File: config.mk
export PLATFORM = asap7
export DESIGN_NAME = des_key_schedule_stream
export DESIGN_NICKNAME = d
export VERILOG_FILES = /design/src/rtl/des_key_schedule_stream.sv
export SDC_FILE = /design/constraint.sdc
export NUM_CORES = 1
export LEC_CHECK = 0
export BUFFER_PORTS_ARGS = -buffer_cell BUFx2_ASAP7_75t_R
export CAP_MARGIN = 20
export CORE_MARGIN = 3
export CORE_UTILIZATION = 50
export CORNER = BC
export DETAILED_ROUTE_END_ITERATION = 6
export PLACE_DENSITY = 0.7
export SLEW_MARGIN = 20
export SYNTH_ARGS = -nofsm -noshare
export SYNTH_HDL_FRONTEND = slang
export SYNTH_SLANG_ARGS = --single-unit
export TNS_END_PERCENT = 30
File: constraint.sdc
# times in ps, capacitances in fF
create_clock -name Clk -period 297 [get_ports Clk]
set_clock_uncertainty 5 [all_clocks]
set_input_delay 44.55 -clock Clk [delete_from_list [all_inputs] [get_ports Clk]]
set_output_delay 44.55 -clock Clk [all_outputs]
set_load 0.5 [all_outputs]
File: src/rtl/des_key_schedule_stream.sv
// DES round-key generator: PC-1 on Start, then streams 16 PC-2 subkeys over valid/ready.
// Define DES_KEY_PARITY_CHECK_EN to build the odd-parity check on the key bytes.
module des_key_schedule_stream #(
  parameter int NUM_ROUNDS = 16
) (
  input  logic        Clk,
  input  logic        nReset,
  input  logic        Start,
  input  logic        Decrypt,
  input  logic [63:0] Key,
  output logic        Busy,
  output logic        RoundKeyValid,
  input  logic        RoundKeyReady,
  output logic [47:0] RoundKey,
  output logic [3:0]  RoundIndex,
  output logic        Done,
  output logic        ParityError
);

  localparam int PC1 [56] = '{57, 49, 41, 33, 25, 17,  9,  1, 58, 50, 42, 34, 26, 18,
                              10,  2, 59, 51, 43, 35, 27, 19, 11,  3, 60, 52, 44, 36,
                              63, 55, 47, 39, 31, 23, 15,  7, 62, 54, 46, 38, 30, 22,
                              14,  6, 61, 53, 45, 37, 29, 21, 13,  5, 28, 20, 12,  4};
  localparam int PC2 [48] = '{14, 17, 11, 24,  1,  5,  3, 28, 15,  6, 21, 10,
                              23, 19, 12,  4, 26,  8, 16,  7, 27, 20, 13,  2,
                              41, 52, 31, 37, 47, 55, 30, 40, 51, 45, 33, 48,
                              44, 49, 39, 56, 34, 53, 46, 42, 50, 36, 29, 32};
  localparam logic [1:0] SHIFTS [16] = '{2'd1, 2'd1, 2'd2, 2'd2, 2'd2, 2'd2, 2'd2, 2'd2,
                                         2'd1, 2'd2, 2'd2, 2'd2, 2'd2, 2'd2, 2'd2, 2'd1};

  typedef enum logic [1:0] {S_IDLE, S_EMIT, S_DONE} state_t;

  // DES bit n (1-based, MSB first) lives at vector index WIDTH-n.
  function automatic logic [55:0] pc1(input logic [63:0] k);
    logic [55:0] r;
    r = '0;
    for (int j = 0; j < 56; j++) r[55-j] = k[64-PC1[j]];
    return r;
  endfunction

  function automatic logic [47:0] pc2(input logic [55:0] cd);
    logic [47:0] r;
    r = '0;
    for (int j = 0; j < 48; j++) r[47-j] = cd[56-PC2[j]];
    return r;
  endfunction

  function automatic logic [55:0] rot1(input logic [55:0] cd, input logic right);
    logic [27:0] c, d;
    c = cd[55:28];
    d = cd[27:0];
    if (right) return {c[0], c[27:1], d[0], d[27:1]};
    return {c[26:0], c[27], d[26:0], d[27]};
  endfunction

  state_t      state_q, state_d;
  logic [55:0] cd_q, cd_next;
  logic [3:0]  cnt_q;
  logic        dec_q;
  logic [1:0]  shift_amt;
  logic        last_hs;

  // Rotation is applied when the next key is built; the stalled key never rotates.
  always_comb begin
    shift_amt = SHIFTS[cnt_q];
    if (dec_q) shift_amt = (cnt_q == 4'd0) ? 2'd0 : SHIFTS[4'd0 - cnt_q];
    cd_next = cd_q;
    if (shift_amt != 2'd0) cd_next = rot1(cd_q, dec_q);
    if (shift_amt == 2'd2) cd_next = rot1(rot1(cd_q, dec_q), dec_q);
  end

  assign last_hs = RoundKeyValid && RoundKeyReady && (cnt_q == 4'(NUM_ROUNDS - 1));

  always_ff @(posedge Clk or negedge nReset) begin
    if (!nReset) state_q <= S_IDLE;
    else         state_q <= state_d;
  end

  always_comb begin
    state_d = state_q;
    case (state_q)
      S_IDLE:  if (Start) state_d = S_EMIT;
      S_EMIT:  if (last_hs) state_d = S_DONE;
      S_DONE:  state_d = S_IDLE;
      default: state_d = S_IDLE;
    endcase
  end

  always_ff @(posedge Clk or negedge nReset) begin
    if (!nReset) begin
      cd_q          <= '0;
      cnt_q         <= '0;
      dec_q         <= 1'b0;
      RoundKey      <= '0;
      RoundIndex    <= '0;
      RoundKeyValid <= 1'b0;
    end else begin
      case (state_q)
        S_IDLE: if (Start) begin
          cd_q  <= pc1(Key);
          dec_q <= Decrypt;
          cnt_q <= '0;
        end
        S_EMIT: if (!RoundKeyValid) begin
          cd_q          <= cd_next;
          RoundKey      <= pc2(cd_next);
          RoundIndex    <= dec_q ? 4'd15 - cnt_q : cnt_q;
          RoundKeyValid <= 1'b1;
        end else if (RoundKeyReady) begin
          RoundKeyValid <= 1'b0;
          cnt_q         <= cnt_q + 4'd1;
        end
        default: RoundKeyValid <= 1'b0;
      endcase
    end
  end

  assign Busy = (state_q != S_IDLE);
  assign Done = (state_q == S_DONE);

`ifdef DES_KEY_PARITY_CHECK_EN
  logic par_bad;
  always_comb begin
    par_bad = 1'b0;
    for (int b = 0; b < 8; b++) if (~^Key[8*b +: 8]) par_bad = 1'b1;
  end

  always_ff @(posedge Clk or negedge nReset) begin
    if (!nReset)                       ParityError <= 1'b0;
    else if (state_q == S_IDLE && Start) ParityError <= par_bad;
  end
`else
  assign ParityError = 1'b0;
`endif

endmodule

Word level (Yosys, flattened, before mapping)
Memory sizes are Yosys's and may differ from the RTL's.
Cells that the tools add are included.
{"block": "word_totals", "reg_bits": 116, "mem_bits_ro": 64, "inputBits": 69, "output_inout_bits": 56, "wordCells": 71, "memories": 2}
{"name": "(no name shown)", "words": 16, "word_bits": 2, "read_ports": 1, "rd_ports_with_merged_regs": 0, "write_ports": 0, "line_no": "66", "source": "if (dec_q) shift_amt = (cnt_q == 4'd0) ? 2'd0 : SHIFTS[4'd0 - cnt_q];"}
{"name": "(no name shown)", "words": 16, "word_bits": 2, "read_ports": 1, "rd_ports_with_merged_regs": 0, "write_ports": 0, "line_no": "65", "source": "shift_amt = SHIFTS[cnt_q];"}
{"block": "classes", "n_addsub": 3, "magnitude_cmp": 2, "n_eq_ne": 10, "n_mux": 30, "n_bitwise": 3, "reduce_logical": 13}
{"operator": "$mux W56", "n": 9}
{"operator": "$pmux W56 S2", "n": 1}
{"operator": "$mux W2", "n": 8}
{"operator": "$mux W4", "n": 4}
{"operator": "$ge A5 B5 Y1 const B", "n": 2}
{"operator": "$ne A2 B2 Y1 const B", "n": 5}
{"operator": "$not A4 Y5", "n": 2}
{"operator": "$pmux W4 S2", "n": 1}
{"operator": "$reduce_and A4 Y1", "n": 2}
{"operator": "$reduce_and A2 Y1", "n": 3}
{"operator": "$reduce_bool A2 Y1", "n": 3}
{"operator": "$mux W1", "n": 5}
{"operator": "$add A4 B1 Y4 const B", "n": 1}
{"operator": "$eq A2 B2 Y1 const B", "n": 2}
{"operator": "$eq A4 B4 Y1 const B", "n": 1}
{"operator": "$logic_not A4 Y1", "n": 1}
{"operator": "$pmux W2 S2", "n": 1}
{"operator": "$sub A1 B4 Y4 const A", "n": 1}
{"operator": "$sub A4 B4 Y4 const A", "n": 1}
{"operator": "$ne A3 B3 Y1 const B", "n": 1}
{"operator": "$reduce_and A3 Y1", "n": 1}
{"operator": "$eq A2 B1 Y1 const B", "n": 1}
{"operator": "$logic_and A1 B1 Y1", "n": 2}
{"operator": "$logic_not A2 Y1", "n": 1}
{"operator": "2 further kinds", "n": 2}

Longest topological paths before layout
{"block": "logic_depth", "depth_word": 15, "depth_mapped": 8, "ltp_nobuf": 5}

Worst setup path before layout
No wires, ideal clock.
{"block": "synth_path", "kind": "reg2reg", "start": "reg cnt_q[0]", "end": "reg cd_q[28]", "setup_time_ps": 14.9, "t_arrival_ps": 184.5, "t_required_ps": 277.1, "setup_slack_ps": 92.6, "stages_incl_launch_ff": 9, "path_buffers": 3, "period_less_slack_ps": 204.4, "cell_sequence": "DFFASRHQNx1 BUFx4f INVx1 OR4x1 BUFx3 BUFx3 OA21x2 AOI22x1 AO221x1"}
{"block": "synth_between", "elab_chain_len": 12, "elab_cells_between_ends": 18, "classes_between": "add/sub (1); eq/ne (1); mux (10); bitwise (2); reduce/logical (2); memory (2)"}
{"item": "start, declared", "line_no": "58", "source": "logic [3:0] cnt_q;"}
{"item": "start signal, assigned", "line_no": "111", "source": "cnt_q <= cnt_q + 4'd1;"}
{"item": "$sub A1 B4 Y4", "line_no": "66"}
{"item": "$not A4 Y5 (implied by the code)", "line_no": "66"}
{"item": "$mem_v2 Z16 W2"}
{"item": "$mux W2 (implied by the code) (2 in series)", "line_no": "66"}
{"item": "$mux W2", "line_no": "66"}
{"item": "$mux W2 (*)", "line_no": "66"}
{"item": "$reduce_bool A2 Y1", "line_no": "68", "source": "if (shift_amt != 2'd0) cd_next = rot1(cd_q, dec_q);"}
{"item": "$mux W56", "line_no": "68"}
{"item": "$mux W56 (*)", "line_no": "69", "source": "if (shift_amt == 2'd2) cd_next = rot1(rot1(cd_q, dec_q), dec_q);"}
{"item": "$mux W56 (*)", "line_no": "104", "source": "S_EMIT: if (!RoundKeyValid) begin"}
{"item": "$pmux W56 S2 (*)", "line_no": "98", "source": "case (state_q)"}
{"item": "end signal, assigned", "line_no": "100", "source": "cd_q <= pc1(Key);"}
{"item": "end signal, assigned", "line_no": "105", "source": "cd_q <= cd_next;"}
{"item": "end, declared", "line_no": "57", "source": "logic [55:0] cd_q, cd_next;"}
Every way passes the cells marked *; elsewhere a longest branch is shown, timed or not. The select of a mux whose other input is x is not followed.
A chain may end at the register's enable or synchronous reset.

Worst setup path in the final report
{"block": "layout_path", "start": "reg dec_q", "end": "reg cd_q[19]"}
{"block": "layout_between", "elab_chain_len": 8, "elab_cells_between_ends": 14, "classes_between": "eq/ne (1); mux (12); reduce/logical (1)"}
{"item": "start, declared", "line_no": "59", "source": "logic dec_q;"}
{"item": "start signal, assigned", "line_no": "101", "source": "dec_q <= Decrypt;"}
{"item": "$mux W1", "line_no": "52", "source": "if (right) return {c[0], c[27:1], d[0], d[27:1]};"}
{"item": "$mux W1", "line_no": "69"}
{"item": "$mux W56", "line_no": "53", "source": "return {c[26:0], c[27], d[26:0], d[27]};"}
{"item": "$mux W56", "line_no": "52"}
{"item": "$mux W56", "line_no": "53"}
{"item": "$mux W56 (*)", "line_no": "69"}
{"item": "$mux W56 (*)", "line_no": "104"}
{"item": "$pmux W56 S2 (*)", "line_no": "98"}
Marks and branches as above.

==> summary.txt <==
Post-Route WL = 2940 um
Avg Vias per Cell = 7.53
fin. max-slew vios = 0
final setup violation count = 0
worst min path class = in -> reg
Adder-Cell Fraction of Synth Area = 0
Synth warnings = 1
Layout area overhead = 18.8%
I/O pin total = 125
total track usage = 0.0768
Hold Vio Cnt, Final = 0
Die Area = 450 um2
Yosys top cell area share = 0.380
total gr overflow = 0
register area share after synthesis = 0.380
total CTS buffers = 17
Final Non-Filler Cells = 1,250
post-synthesis compound-gate area fraction = 0.329
CP arrival = 304 ps
DP Wirelength = 2080 um
CTS tree = done
DRC violation count after routing = 0
Clock Tree Buf Depth = 2
setup tns final = 0 ps
routability congestion estimate = 0.556
DRT Pass-1 Iters = 6
Worst-Margin Slew = 116 ps
ys flop type = DFFASRHQNx1
Placed Cells = 1,165
H-Tree Level Count = 4
WS Path Type = reg -> reg
crit path max fanout = 92
syn_area_per_cell = 0.131 um2
Avg WL per Cell = 2.35 um
Clock Tree Root = BUFx4
startpoint type of the worst setup path = register
Synth cell types = 27
Max VDD drop = 10.0 mV
Core ar. = 225 um2
synth cell count leaders = 116 x DFFASRHQNx1, 112 x INVx1, 105 x AND2x2, 105 x AO21x1, 90 x AO221x1
via count = 9,410
max_cap viols = 0
CP endpoint kind = register
Max Fclk = 3.83 GHz
Post-DRT Antenna Nets = 0
Worst Path Required = 340 ps
Initial Utilization = 0.514
Cell Pwr Density = 40,400 nW/um2
row cnt = 55
Clock Sinks = 116
PortBufs = 115
XOR/XNOR Fraction of Synth Area = 0.00554
clock-pin slew on the worst setup and hold paths = 12 ps
diode count = 0
CP peak stage delay = 73 ps
CP top delay family = compound AO/OA/AOI/OAI gates
reg2reg setup slack = 36 ps
status = finished, final reports clean
layout cell share with drive strength beyond 1 = 0.375
Yosys reg bits = 116
first-pass GRT wire length = 4540 um
largest area contributor in the netlist = DFFASRHQNx1
1st-iter DRT viols = 364
Worst-Skew Late Latency = 64 ps
Simple-Gate Fraction of Synth Area = 0.181
vias in the first global route = 8,340
ys async rst share = 1.00
CP max-delay cell = DFFASRHQNx1
largest net degree at the start of global routing = 93
Buf/Inv on CP = 1
die height = 21.2 um
Nets = 1,196
final worst path period need = 261 ps
Relative slew margins = 0.639
Gate Count Post-Synth = 885
top-count cell post-synth = DFFASRHQNx1
Total Power = 0.00556 W
placed cell areas = 129 um2
synthesized cell area = 116 um2
cell area after layout = 138 um2
Tcrit/Tclk final = 0.878
crit-path cells = BUFx24, NAND2x1, OA21x2, AO221x1, OA21x2, AO221x1
Pleak = 66.9 nW
die width = 21.2 um
largest cells by area after synthesis = DFFASRHQNx1 38%, AO221x1 11%, AND2x2 7.9%
RSZ-0062 raised after global routing = false
largest family of logic cells by synthesized area = compound AO/OA/AOI/OAI gates
fin util = 0.611
-- per-stage QoR --
stage	hold slack (ps)	setup WS, ps
detailed placement	39.4	53.7
global placement	37.7	53.7
global route	3.77	35.1
CTS	0.191	50.3
finish	5.57	36.1
floorplan	22.6	92.6
-- cell families (layout without fill, tap and decap cells) --
family	Yosys count	count (layout)
and+or+nand+nor	232	232
xor gates and xnor gates	4	4
DFF	116	116
buffers and inverters	201	341
AOI/OAI and AO/OA	330	330
other	2	117
-- registers in the layout, summed over array words and instances (netlist names) --
register       count
cd_q              56
RoundKey          48
RoundIndex         4
cnt_q              4
state_q            2
RoundKeyValid      1
dec_q              1
-- path summary, 6_finish.rpt --
path,endpoint,start,cells after the start
min in group asynchronous,cd_q[52],nReset,3
max reg2reg,cd_q[19],dec_q,6
max,cd_q[19],dec_q,6
max in group asynchronous,cnt_q[2],nReset,4
min,RoundKeyValid,RoundKeyReady,3
min reg2reg,cd_q[38],cd_q[38],1
-- timing repair --
item / CTS / global route
hold buffers: 43 / 10
endpoints found under the hold margin: 80 / 12
setup buffers: 0 / 0
resized for setup: 0 / 0
-- per-layer routing --
metal	track usage	vias to the layer above	routed length (um)
M7	0	-	0
M6	0	0	0
M5	0.0256	0	130
M4	0.0330	82	393
M3	0.136	709	1310
M2	0.183	5126	1110
M1	-	3493	-
-- cells in the final DEF, fill, tap and decap left out, types with 3 or more instances in the layout --
cell,instances
BUFx10,16
AND3x1,51
INVx1,112
INVx3,7
OA21x2,75
AOI21x1,10
DFFASRHQNx1,116
OA22x2,5
XNOR2x2,4
NAND3x1,5
INVx5,4
BUFx2,169
AO21x1,105
AND2x2,105
AO221x1,90
AND4x1,10
AOI22x1,34
NOR2x1,4
NAND2x1,37
OA211x2,7
OAI21x1,3
BUFx3,17
OR4x1,11
BUFx6f,11
TIEHIx1,116
OR3x1,7
-- power by group --
| group | internal, W | switching [W] | total (W) |
|---|---|---|---|
| registers | 0.00106 | 0.000274 | 0.00133 |
| logic | 0.00183 | 0.00174 | 0.00357 |
| clock network | 0.000386 | 0.000275 | 0.000660 |
| total | 0.00327 | 0.00229 | 0.00556 |
-- cell type report --
| cell class | count | area (um2) |
|---|---|---|
| clock buffer | 21 | 3.92 |
| clock inverter | 11 | 0.919 |
| fill | 1322 | 87.7 |
| inverter | 113 | 4.96 |
| multi-input combinational | 566 | 59.8 |
| sequential | 116 | 44.0 |
| tap | 110 | 3.21 |
| tie | 117 | 5.12 |
| timing repair buffer | 196 | 15.7 |
-- tightest hold or removal path: stages --
cell	delay (ps)
BUFx2	11
NAND2x1	8
OA211x2	22
No activity file was read; power rests on OpenSTA's default activity.
